$ cat src/rtl/btc_dec_comp_code_lrb_search.sv
// Component-code decoder front stage.
// Consumes one saturated a-priori metric (Lapri) per beat. For each codeword it
// accumulates the hard decisions, the extended Hamming syndrome, the overall
// parity and the pLRB_NUM least reliable positions. One result vector is issued
// per codeword, one enabled cycle after its eop beat.
//
// Ports
//   iclk, ireset (sync, active high), iclkena (global hold when low)
//   ival/isop/ieop/iLapri : serial metric stream, one bit position per beat
//   oval       : one-cycle result strobe
//   olen       : codeword length in beats (saturates at 2^pIDX_W)
//   osyndrome  : XOR of (i+1) over hd=1 positions, eop position excluded
//   oparity    : XOR of all hard decisions
//   olrb_idx   : LRB positions, entry k at [k*pIDX_W +: pIDX_W], ascending magnitude
//   olrb_mag   : LRB magnitudes, entry k at [k*(pEXTR_W-1) +: pEXTR_W-1]
//   ohd_word   : hard-decision word, bit i = position i
//   oerr       : codeword exceeded 2^pIDX_W beats
module btc_dec_comp_code_lrb_search #(
  parameter int pEXTR_W  = 5,
  parameter int pIDX_W   = 6,
  parameter int pLRB_NUM = 2
) (
  input  logic                              iclk,
  input  logic                              ireset,
  input  logic                              iclkena,
  input  logic                              ival,
  input  logic                              isop,
  input  logic                              ieop,
  input  logic [pEXTR_W-1:0]                iLapri,
  output logic                              oval,
  output logic [pIDX_W:0]                   olen,
  output logic [pIDX_W-1:0]                 osyndrome,
  output logic                              oparity,
  output logic [pLRB_NUM*pIDX_W-1:0]        olrb_idx,
  output logic [pLRB_NUM*(pEXTR_W-1)-1:0]   olrb_mag,
  output logic [2**pIDX_W-1:0]              ohd_word,
  output logic                              oerr
);

  localparam int MW   = pEXTR_W - 1;
  localparam int NBIT = 2 ** pIDX_W;
  localparam logic [pIDX_W:0] FULL = {1'b1, {pIDX_W{1'b0}}};

  typedef enum logic {IDLE, ACC} state_t;

  state_t                             state;
  logic [pIDX_W:0]                    cnt;
  logic [NBIT-1:0]                    hd_acc;
  logic [pIDX_W-1:0]                  syn;
  logic                               par;
  logic                               ovf;
  logic [pLRB_NUM-1:0][pIDX_W-1:0]    lidx;
  logic [pLRB_NUM-1:0][MW-1:0]        lmag;

  // per-beat metric decode
  logic              hd;
  logic [pEXTR_W-1:0] neg;
  logic [MW-1:0]     mag;

  assign hd  = ~iLapri[pEXTR_W-1];
  assign neg = ~iLapri + 1'b1;
  // only the most negative code still has its sign set after negation
  assign mag = hd ? iLapri[MW-1:0] : (neg[pEXTR_W-1] ? '1 : neg[MW-1:0]);

  logic take;
  assign take = ival & (isop | (state == ACC));

  // Starting point for this beat. A sop clears everything (LRB list to
  // {0, all ones}); inserting the sop beat into that cleared list yields the
  // required seed {0, mag}, {0, all ones}, ... so sop needs no special path.
  logic [pIDX_W:0]                    base_cnt;
  logic [NBIT-1:0]                    base_hd;
  logic [pIDX_W-1:0]                  base_syn;
  logic                               base_par;
  logic                               base_ovf;
  logic [pLRB_NUM-1:0][pIDX_W-1:0]    base_lidx;
  logic [pLRB_NUM-1:0][MW-1:0]        base_lmag;

  always_comb begin
    base_cnt  = cnt;
    base_hd   = hd_acc;
    base_syn  = syn;
    base_par  = par;
    base_ovf  = ovf;
    base_lidx = lidx;
    base_lmag = lmag;
    if (isop) begin
      base_cnt  = '0;
      base_hd   = '0;
      base_syn  = '0;
      base_par  = 1'b0;
      base_ovf  = 1'b0;
      base_lidx = '0;
      base_lmag = '1;
    end
  end

  logic [pIDX_W-1:0] pos;
  logic              in_rng;
  assign pos    = base_cnt[pIDX_W-1:0];
  assign in_rng = (base_cnt != FULL);

  // Sorted insertion. lt[] is monotonic over a sorted list, so the insertion
  // point is the first k with lt[k]; a tie never inserts ahead of an equal entry.
  logic [pLRB_NUM-1:0]                lt;
  logic [pLRB_NUM-1:0][pIDX_W-1:0]    ins_lidx;
  logic [pLRB_NUM-1:0][MW-1:0]        ins_lmag;

  for (genvar k = 0; k < pLRB_NUM; k++) begin : g_ins
    assign lt[k] = (mag < base_lmag[k]);
    if (k == 0) begin : g_head
      assign ins_lidx[k] = lt[k] ? pos : base_lidx[k];
      assign ins_lmag[k] = lt[k] ? mag : base_lmag[k];
    end else begin : g_tail
      assign ins_lidx[k] = !lt[k] ? base_lidx[k] : (lt[k-1] ? base_lidx[k-1] : pos);
      assign ins_lmag[k] = !lt[k] ? base_lmag[k] : (lt[k-1] ? base_lmag[k-1] : mag);
    end
  end

  logic [pIDX_W:0]                    nxt_cnt;
  logic [NBIT-1:0]                    nxt_hd;
  logic [pIDX_W-1:0]                  nxt_syn;
  logic                               nxt_par;
  logic                               nxt_ovf;
  logic [pLRB_NUM-1:0][pIDX_W-1:0]    nxt_lidx;
  logic [pLRB_NUM-1:0][MW-1:0]        nxt_lmag;

  always_comb begin
    nxt_cnt  = base_cnt;
    nxt_hd   = base_hd;
    nxt_syn  = base_syn;
    nxt_par  = base_par ^ hd;
    nxt_ovf  = base_ovf;
    nxt_lidx = base_lidx;
    nxt_lmag = base_lmag;
    if (in_rng) begin
      nxt_cnt     = base_cnt + 1'b1;
      nxt_hd[pos] = hd;
      // eop is the extension bit; pos+1 wraps to 0 on the last slot by design
      if (hd && !ieop) nxt_syn = base_syn ^ (pos + 1'b1);
      nxt_lidx = ins_lidx;
      nxt_lmag = ins_lmag;
    end else begin
      // saturated: only parity keeps moving
      nxt_ovf = 1'b1;
    end
  end

  always_ff @(posedge iclk) begin
    if (ireset) begin
      state     <= IDLE;
      cnt       <= '0;
      hd_acc    <= '0;
      syn       <= '0;
      par       <= 1'b0;
      ovf       <= 1'b0;
      lidx      <= '0;
      lmag      <= '1;
      oval      <= 1'b0;
      oerr      <= 1'b0;
      oparity   <= 1'b0;
      olen      <= '0;
      osyndrome <= '0;
      olrb_idx  <= '0;
      olrb_mag  <= '1;
      ohd_word  <= '0;
    end else if (iclkena) begin
      oval <= take & ieop;
      if (take) begin
        cnt    <= nxt_cnt;
        hd_acc <= nxt_hd;
        syn    <= nxt_syn;
        par    <= nxt_par;
        ovf    <= nxt_ovf;
        lidx   <= nxt_lidx;
        lmag   <= nxt_lmag;
        state  <= ieop ? IDLE : ACC;
        if (ieop) begin
          olen      <= nxt_cnt;
          osyndrome <= nxt_syn;
          oparity   <= nxt_par;
          oerr      <= nxt_ovf;
          ohd_word  <= nxt_hd;
          for (int k = 0; k < pLRB_NUM; k++) begin
            olrb_idx[k*pIDX_W +: pIDX_W] <= nxt_lidx[k];
            olrb_mag[k*MW +: MW]         <= nxt_lmag[k];
          end
        end
      end
    end
  end

endmodule
$ cat config.mk
export PLATFORM = asap7
export DESIGN_NAME = btc_dec_comp_code_lrb_search
export DESIGN_NICKNAME = d
export VERILOG_FILES = /design/src/rtl/btc_dec_comp_code_lrb_search.sv
export SDC_FILE = /design/constraint.sdc
export NUM_CORES = 1
export LEC_CHECK = 0
export ABC_AREA = 0
export BUFFER_PORTS_ARGS = -buffer_cell BUFx2_ASAP7_75t_R
export CAP_MARGIN = 20
export CORE_MARGIN = 0.75
export CORE_UTILIZATION = 61
export CORNER = WC
export CTS_CLUSTER_SIZE = 25
export DETAILED_ROUTE_END_ITERATION = 10
export GPL_TIMING_DRIVEN = 0
export PLACE_DENSITY_LB_ADDON = 0.05
export SYNTH_ARGS = -nofsm -noshare
export SYNTH_HDL_FRONTEND = slang
export SYNTH_SLANG_ARGS = --single-unit
$ cat constraint.sdc
# times in ps, capacitances in fF
create_clock -name iclk -period 560 [get_ports iclk]
set_clock_uncertainty 10 [all_clocks]
set_input_delay 28 -clock iclk [delete_from_list [all_inputs] [get_ports iclk]]
set_output_delay 28 -clock iclk [all_outputs]
set_load 3 [all_outputs]
==> Word level (Yosys, flattened, before mapping) <==
Cells that the tools add are included.
{ "classes": {"multipliers": 0, "addsub": 3, "reduce_logical": 5, "n_mux": 26, "div_mod_pow": 0, "magnitude_cmp": 4, "bitwise_logic": 7, "n_eq_ne": 1, "n_shift": 0} }
{ "ops": {"columns": ["cell", "n"], "rows": [
  ["$mux W64", 2],
  ["$bwmux W64", 1],
  ["$mux W6", 6],
  ["$mux W12", 2],
  ["$mux W4", 5],
  ["$mux W8", 2],
  ["$mux W7", 2],
  ["$lt A4 B4 Y1", 2],
  ["$add A7 B1 Y7 const B", 1],
  ["$lt A6 B7 Y1 const B", 1],
  ["$ne A7 B7 Y1 const B", 1],
  ["$add A6 B1 Y6 const B", 1],
  ["$demux W1 S6", 1],
  ["$ge A6 B1 Y1 const B", 1],
  ["$xor A6 B6 Y6", 1],
  ["$add A5 B1 Y5 const B", 1],
  ["$mux W1", 5],
  ["$not A5 Y5", 1],
  ["$reduce_and A3 Y1", 1],
  ["$and A1 B1 Y1", 2],
  ["$logic_and A1 B1 Y1", 2],
  ["$reduce_and A2 Y1", 1],
  ["$logic_not A1 Y1", 1],
  ["$not A1 Y1", 1],
  ["2 further kinds", 2]
]} }
{ "word_totals": {"out_inout_bits": 100, "ram_bits": 0, "word_cells": 64, "romBits": 0, "latchBits": 0, "in_bits": 11, "regBits": 200, "n_memories": 0} }

==> Logic depth before layout (Yosys ltp) <==
Gate-level depths: netlist of the first run.
{ "depth": {"ltp_word": 8, "mapped_depth": 11, "depth_no_buf": 7} }

==> Worst setup path after synthesis of the first run <==
No wires, ideal clock.
{ "synth_timing": {"kind": "input to register", "from": "input port iLapri[0]", "to": "register olrb_idx[4]", "t_arrival_ps": 492.1, "stages": 10, "path_slack_ps": 28.4, "required_ps": 520.6, "path_buffers": 3, "path_cell_list": "BUFx4f > OR3x1 > AOI21x1 > XNOR2x2 > OR4x2 > NAND2x1 > BUFx3 > BUFx3 > AND3x1 > AO221x2"} }
{ "synth_between": {"elab_chain_len": 7} }
{ "synth_lines": {"columns": ["element", "line", "source"], "rows": [
  ["start: declaration", "29", "input logic [pEXTR_W-1:0] iLapri,"],
  ["$not A5 Y5", "61", "assign neg = ~iLapri + 1'b1;"],
  ["$add A5 B1 Y5", "61", null],
  ["$mux W4", "63", "assign mag = hd ? iLapri[MW-1:0] : (neg[pEXTR_W-1] ? '1 : neg[MW-1:0]);"],
  ["$mux W4 *", "63", null],
  ["$lt A4 B4 Y1 *", "110", "assign lt[k] = (mag < base_lmag[k]);"],
  ["$mux W6 *", "112", "assign ins_lidx[k] = lt[k] ? pos : base_lidx[k];"],
  ["$mux W12 *", "136", "if (in_rng) begin"],
  ["end signal: indexed assignment", "185", "olrb_idx[k*pIDX_W +: pIDX_W] <= nxt_lidx[k];"],
  ["end: declaration", "34", "output logic [pLRB_NUM*pIDX_W-1:0] olrb_idx,"]
]} }
Every way passes the cells marked *; elsewhere a longest branch is shown, timed or not.
A chain may end at the register's enable or synchronous reset.

==> Worst setup path in the final report of the first run <==
{ "layout_timing": {"from": "register cnt[1]", "to": "register ohd_word[3]"} }
{ "layout_between": {"elab_chain_len": 7, "elab_cells_between_ends": 9} }
{ "layout_lines": {"columns": ["element", "line", "source"], "rows": [
  ["start: declaration", "47", "logic [pIDX_W:0] cnt;"],
  ["start signal: assignment", "170", "cnt <= nxt_cnt;"],
  ["$mux W7 *", "87", "if (isop) begin"],
  ["$lt A6 B7 Y1 (not written as such) / $ge A6 B1 Y1 (equally long branches)", "138", "nxt_hd[pos] = hd;"],
  ["$logic_and A1 B1 Y1 (not written as such)", "138", null],
  ["$mux W1 (not written as such)", "138", null],
  ["$demux W1 S6", "138", null],
  ["$bwmux W64", "138", null],
  ["$mux W64 *", "136", null],
  ["end signal: assignment", "183", "ohd_word <= nxt_hd;"],
  ["end: declaration", "36", "output logic [2**pIDX_W-1:0] ohd_word,"]
]} }
Marks and branches as above.

==> summary.md, run 1 <==
The run finished with clean final reports. The die covers 334 um2. The initial core utilization came out at 62.3%. Port buffering added 104 buffers. The core utilization of the finished layout is 68.9%, and the net count of the mapped netlist is 1441. Entering global routing, the biggest net connects 19 pins.

Before CTS, the worst setup slack after placement is -29.2 ps. The share of synthesized area in the top cell type comes to 34.0%. CTS placed an instance of BUFx4 at the clock tree root. Max-cap violations in this run came to 0. The initialized floorplan defines 61 standard-cell rows.

For this design the static power due to leakage is 2680 nW. The net switching power of the design was 212 uW. After synthesis, the netlist uses 41 different library cells.

Summed over all layers, the global routing overflow is 0. The library cell used most frequently in the layout, excluding fill and tap cells, is BUFx2. The biggest area contributor in the post-synthesis netlist is DFFHQNx1. Dividing total power by cell area gives a power density of 4050 nW/um2. The total internal power is 555 uW, and the number of flip-flops and latches in the synthesized netlist is 200. Routability-driven placement finished with a final weighted congestion of 0.623. Summing all multi-input logic gate instances after layout gives 86.4 um2.

The top cell types in the final layout, fill and taps aside, are BUFx2 (380), DFFHQNx1 (200), OA211x2 (165), INVx1 (142), NAND2x1 (108). The maximum operating frequency was 1820 MHz. STA classifies the critical path startpoint as a register.

After synthesis the cells add up to 172 um2. The tools report the largest buffer count on any clock path as 2. The transition time at the pin with the least slew margin was 132 ps; the total inserted antenna cells was 0. Registers are responsible for 46.9% of the overall power. By area the synthesized netlist is led by DFFHQNx1 (34%), BUFx2 (11%), OA211x2 (11%), AOI211x1 (5.8%), NAND2x1 (5.6%).

From synthesis to final layout, the design area changed by 10.6%. Counting every instance in the synthesized netlist gives 1430. The average cell area after synthesis was 0.120 um2; the final period utilization was 98.3%.

Dividing the detail-routed via count by the number of cells gives 7.79. Dividing the detail-routed wire length by the instance count gives 2.42 um. The clock tree synthesis step divided the H-tree into 4 levels.

After clock tree synthesis, the clock-pin slew on the worst setup and hold paths is 29 ps. For this run, the register share of the synthesized area comes to 34.0%. The peak supply drop came out at 1.85 mV.

The overall track demand over capacity in global routing is 14.7%. The die is 18.3 um tall. The tools report the number of warnings reported in the yosys synthesis log as 1. The net count of the finished layout is 1575. The finished cells cover 190 um2. The region available for standard cell placement spans 276 um2. The first global-routing pass estimated 6.25 mm of wire. In the final layout, flip-flops and latches occupy 58.3 um2. The tools report the M4 track utilization from global routing as 3.66%. The number of endpoints with negative hold slack in the final report came out at 0.

Counting the fill cells in the layout gives 1529. The sum of routed wire length over all layers came out at 4.11 mm. STA puts the critical path data required time at 675 ps. Setup violations remaining at the end of the flow were counted as 0. CTS saw 200 sinks. In this run the remaining antenna-violating nets after routing total 0. STA classifies the critical path endpoint as a register. Net switching is 27.5% of the power.

The worst relative slew slack is 58.6%. The total iterations of the first detailed-routing run was 4. TritonCTS built the clock tree.

Pin placement for this block handled 111 I/O pins. The logs give 35.5% for the clock network fraction of design power and 30.7% for the M3 global-route usage. The tools report the post-layout worst setup margin as 9.26 ps.

The global routing stage identified its most utilized layer as M2. Detailed placement ended at an HPWL of 2.97 mm. Of the total power, combinational logic draws 17.6%. The number of remaining DRC errors came out at 0.

The routed design could run at a clock period as short as 551 ps. Class of the tightest hold or removal check: in2reg. Global-route M2 utilization: 34.6%. The count of final max-slew check failures was 0.

Fraction of layout cells with a size suffix above 1: 46.2%. The number of global-route vias before repair was 11537; the number of clock buffers inserted by TritonCTS was 17. For flop-to-flop paths, the worst setup slack is 9 ps. The count of routing violations after the opening detailed-route iteration is 438, and the die outline width is 18.3 um. Total number of vias: 13228. At the later pin of the worst-skew pair, clock insertion delay measures 131 ps.

Arrival time reported for the critical path endpoint: 666 ps. The worst setup path category was reg2reg. The tools report the total placed instance area as 183 um2. Setup repair after global routing left no endpoint under its margin.

Of all nets on the critical path, the largest fanout is 10.
## cell usage after synthesis
master      n
OA211x2   165
AND2x4      1
OAI21x1    14
OR4x1      15
OAI22x1     1
AND2x2     28
AO32x1      1
OA31x2      2
AO221x1    16
BUFx4f      3
OR5x1       3
DFFHQNx1  200
BUFx3       6
AOI211x1   57
OA22x2      2
NAND2x1   110
INVx1     142
BUFx2     267
AO31x2      1
AO21x1    102
AND4x1     12
OA21x2     29
NOR3x1      1
AO222x2     1
OR2x2      52
BUFx6f      3
OA33x2      2
AO211x2     2
XOR2x2      4
AOI22x1     2
AND3x1     91
AOI21x1     5
AO22x1      4
OR3x1      31
INVx2       1
NOR2x1     34
OR4x2       1
AOI221x1    4
NAND3x1     6
XNOR2x2     6
AO221x2     3
## metal layers
metal  part of all wire [%]  up-vias  routed length, um
M4                       11      126                467
M5                      2.1        2                 87
M3                       50      922               2040
M1                        -     5047                  -
M2                       37     7131               1510
M7                        0        -                  0
M6                        0        0                  0
## flip-flops by register name, summed over array words and instances (netlist names), 7 cells and up
register  cells
hd_acc       64
olrb_mag      8
cnt           7
lmag          8
olrb_idx     12
olen          7
lidx         12
ohd_word     64
## timing repair
action | 4_1_cts | 5_1_grt
setup buffers | 3 | 1
pin swaps | 1 | 0
hold buffers | 7 | 0
hold endpoints to repair | 9 | 0
endpoints found under the setup margin | 10 | 25
gates resized for setup | 1 | 3
## power groups by stage
| stage | Clock (mW) | Sequential, mW | Combinational [mW] |
|---|---|---|---|
| final | 0.274 | 0.361 | 0.135 |
| after global routing | 0.284 | 0.362 | 0.141 |
| after CTS | 0.275 | 0.361 | 0.134 |
| after detailed placement | 0 | 0.373 | 0.133 |
| after global placement | 0 | 0.373 | 0.132 |
| after floorplan | 0 | 0.372 | 0.110 |
## cells by family (layout without fill, tap and decap cells)
logic type,after synthesis,in the layout,synth area share (%)
buffers and inverters,422,569,15.8
DFF,200,200,34.0
and+or+nand+nor,385,385,20.2
xor gates and xnor gates,10,10,0.934
AOI/OAI and AO/OA,413,413,29.1
## cell type report
type / instances / share of cell area (%)
inverters: 143 / 3.30
repair buffers: 115 / 4.41
well taps: 122 / 1.87
multi-input cells: 808 / 45.5
clock inverters: 11 / 0.921
plain buffers: 279 / 11.0
flip-flops and latches: 200 / 30.7
clock buffers: 21 / 2.33
## through the flow
| step | setup TNS (ps) | hold WS, ps | power (mW) | instances |
|---|---|---|---|---|
| finish | 0 | 8.15 | 0.770 | 1699 |
| global route | 0 | 2.99 | 0.786 | 1699 |
| CTS | 0 | 1.98 | 0.770 | 1698 |
| detailed placement | -430 | 69.5 | 0.506 | 1656 |
| global placement | -251 | 70.1 | 0.505 | 1656 |
| floorplan | 0 | 46.2 | 0.482 | 1430 |
## worst paths after layout
check / endpoint / startpoint / depth (start not counted)
worst max-delay path: ohd_word[3] / cnt[1] / 9
worst min-delay path: osyndrome[4] / ieop / 3
worst max register to register: ohd_word[3] / cnt[1] / 9
worst min register to register: olen[3] / olen[3] / 1
## worst max-delay path, stage by stage, from the launching register on
cell,delay (ps)
DFFHQNx1,81
BUFx2,57
NOR2x1,35
AND3x1,88
BUFx2,90
AOI211x1,45
NOR2x1,37
NAND2x1,17
OA211x2,54
BUFx2,30
(Power assumes the default switching activity.)
==> run 2, diff against run 1 <==
--- a/config.mk
+++ b/config.mk
@@ -11,9 +11,9 @@
 export CORE_MARGIN = 0.75
 export CORE_UTILIZATION = 61
 export CORNER = WC
-export CTS_CLUSTER_SIZE = 25
 export DETAILED_ROUTE_END_ITERATION = 10
 export GPL_TIMING_DRIVEN = 0
+export MAX_ROUTING_LAYER = M5
 export PLACE_DENSITY_LB_ADDON = 0.05
 export SYNTH_ARGS = -nofsm -noshare
 export SYNTH_HDL_FRONTEND = slang
==> run 2 against run 1 <==
Sequential share of layout area unchanged. Die area is the same. First-iteration DRC count fell by 17%. Via count increased by 0.61%. Combinational power is essentially flat. Sequential power barely moved. Non-clock buffer count is the same. Global-route usage grew 4.5 points. Register-to-register slack lost 5 ps. Largest power group unchanged.
==> summary.md, run 2 (same netlist as run 1, synthesis figures left out) <==
The run finished with clean final reports. The termination of the worst setup path was ohd_word[3]. The register area was 58.3 um2 (unchanged); the highest net fanout along the worst path was 10 (unchanged). The run gives 1.85 mV (about the same) as the peak supply drop. The worst setup path is captured at a register. The die height works out to 18.3 um (unchanged). For the H-tree depth, the log shows 4 (unchanged).

The final cell area excluding filler cells is 190 um2 (unchanged), and the count of buffers from port buffering is 104 (unchanged). The critical path is of the reg2reg type. The worst hold path belongs to the class in2reg. The logs give 2 (unchanged) for the largest buffer count on any clock path and -29.2 ps (-0.0259 ps) for the worst setup slack before clock tree synthesis. The tools report the total length of routed M3 wires as 2.05 mm (+0.20%). The largest registers in the layout are hd_acc x64, ohd_word x64. The detailed-route wire length per cell came out at 2.43 um (+0.22%). The total length of routed M4 wires is 462 um (-1.1%). The run gives 212 uW (+0.10%) as the net switching power of the design.

The tools report the power share of the sequential group as 46.9% (about the same). The tools report the number of failing setup endpoints in the final timing report as 0 (unchanged). The run gives 0 (unchanged) as the number of endpoints with negative hold slack in the final report. In the layout the commonest cells are BUFx2 (380), DFFHQNx1 (200), OA211x2 (165), INVx1 (142), NAND2x1 (108). TritonCTS built the clock tree.

The total number of vias is 13309 (+0.61%), and the maximum number of pins on one net before global-route repair is 19 (unchanged). The logs give 1.52 mm (+0.79%) for the wire length on M2 and 200 (unchanged) for the CTS sink count. The aggregate global routing overflow was 0 (unchanged). The final critical-path required period was 556 ps (+5.41 ps).

The total inserted antenna cells was 0 (unchanged); the total internal power was 555 uW (about the same). The area of the die is 334 um2 (unchanged), and the count of routing violations after the opening detailed-route iteration is 363 (-17%). Setup repair after global routing left no endpoint under its margin. The logs give 2.97 mm (unchanged) for the sum of net half-perimeters after detailed placement and 676 ps (about the same) for the required time of the critical path.

The total placed instance area was 183 um2 (unchanged); the area overhead of the layout relative to synthesis was 10.6% (unchanged). The logs give 770 uW (about the same) for the total power consumption of the routed design and 111 (unchanged) for the I/O pin total. The tools report the sum of routed wire length over all layers as 4.12 mm (+0.22%). The run gives 2680 nW (unchanged) as the total leakage power. The run gives 59.1% (+0.47 points) as the worst relative slew slack. The run gives 0 (unchanged) as the number of nets with antenna violations after detailed routing. Total core area: 276 um2 (unchanged). The worst register-to-register path begins at cnt[1]. The fraction of layout cells with a size suffix above 1 came out at 46.2% (unchanged).

The first-pass GRT wire length came out at 6.25 mm (about the same). The worst register-to-register path ends at ohd_word[3]. Average vias per placed instance: 7.83 (+0.61%). The cell at the root of the clock tree was BUFx4. Die outline width: 18.3 um (unchanged). Top layer reached by signal wires: M5. Worst reg-to-reg path cell count: 9 (unchanged). For the number of remaining DRC errors, the log shows 0 (unchanged). The tools report the maximum operating frequency as 1800 MHz (-0.97%).

The transition time at the pin with the least slew margin is 131 ps (-1.51 ps). The number of nets in the layout is 1575 (unchanged). The overall track demand over capacity in global routing was 19.3% (+4.5 points); the final period utilization was 99.3% (+0.97 points).

For the max-cap check violation count, the log shows 0 (unchanged). The launching element type of the critical path was a register. The source-to-sink clock delay at the later pin of the worst-skew pair is 131 ps (about the same).

The critical path starts at cnt[1]. The library cell used most frequently in the layout, excluding fill and tap cells, is BUFx2. Arrival time reported for the critical path endpoint: 672 ps (+6 ps). For the global placement routability congestion, the log shows 0.701 (+12%). The power per cell area is 4060 nW/um2 (about the same), and the total iterations of the first detailed-routing run is 4 (unchanged). The number of global-route vias before repair is 11524 (-0.11%). The tools report the post-layout worst setup margin as 3.84 ps (-5.41 ps). The tools report the share of power burned in combinational logic as 17.6% (about the same). The clock-pin slew on the worst setup and hold paths is 28 ps (about the same), and the fraction of power spent switching nets is 27.6% (about the same). The multi-input logic area came out at 86.4 um2 (unchanged). The tools report the filler cell count as 1529 (unchanged). The minimum setup slack among reg-to-reg paths came out at 4 ps (-5 ps).

The clock network fraction of design power is 35.5% (about the same), and the initial core utilization is 62.3% (unchanged). The logs give 17 (unchanged) for the number of clock buffers inserted by TritonCTS and 61 (unchanged) for the floorplan row count. The tools report the count of final max-slew check failures as 0 (unchanged).
## run 2: cell counts in the layout (fill, tap and decap cells not counted)
No cell type changed its count.
## run 2: metal layers
layer	vias up	track usage, %
M1	5047	-
M2	7149	34.7
M3	987	30.8
M4	126	3.54
M5	0	2.55
M6	0	-
M7	-	-
## run 2: final cells by class
type,count,share of cell area [%]
Multi-Input combinational cell,808,45.5
Clock buffer,21,2.33
Clock inverter,11,0.921
Timing Repair Buffer,115,4.41
Buffer,279,11.0
Inverter,143,3.30
Sequential cell,200,30.7
Tap cell,122,1.87
## run 2: power by group through the flow
stage | registers [mW] | logic, mW | clock network (mW)
floorplan | 0.372 | 0.110 | 0
global placement | 0.373 | 0.132 | 0
detailed placement | 0.373 | 0.133 | 0
CTS | 0.361 | 0.134 | 0.275
global route | 0.362 | 0.141 | 0.284
finish | 0.361 | 0.135 | 0.274
## run 2: worst min-delay path by stage
| stage | from | end | slack (ps) | cells after the start |
|---|---|---|---|---|
| after floorplan | iclkena | oval | 46 | 2 |
| after global placement | olen[3] | olen[3] | 70 | 1 |
| after detailed placement | olen[3] | olen[3] | 69 | 1 |
| after CTS | ieop | osyndrome[4] | 2 | 3 |
| after global routing | isop | olen[3] | 3 | 4 |
| final | ieop | oerr | 9 | 3 |
## run 2: worst max-delay path, cell delays in order, from the launching register on
cell and delay (ps):
DFFHQNx1 82, BUFx2 58, NOR2x1 35, AND3x1 89, BUFx2 91, AOI211x1 45, NOR2x1 37, NAND2x1 18
OA211x2 54, BUFx2 30
## run 2: timing repair
action,in CTS,in global routing
resized for setup,1,3
hold buffers,7,0
pin swaps,1,0
hold endpoints to repair,9,0
setup buffers,3,1
setup endpoints to repair,10,25
## run 2: metrics by stage
step           hold WS (ps)  std cells  TNS [ps]  utilization [%]
6_report               8.56       1699         0             68.9
5_1_grt                2.80       1699         0             68.9
4_1_cts                1.94       1698         0             68.8
3_5_place_dp           69.5       1656      -436             66.3
3_3_place_gp           70.1       1656      -255             66.3
2_1_floorplan          46.2       1430         0                -
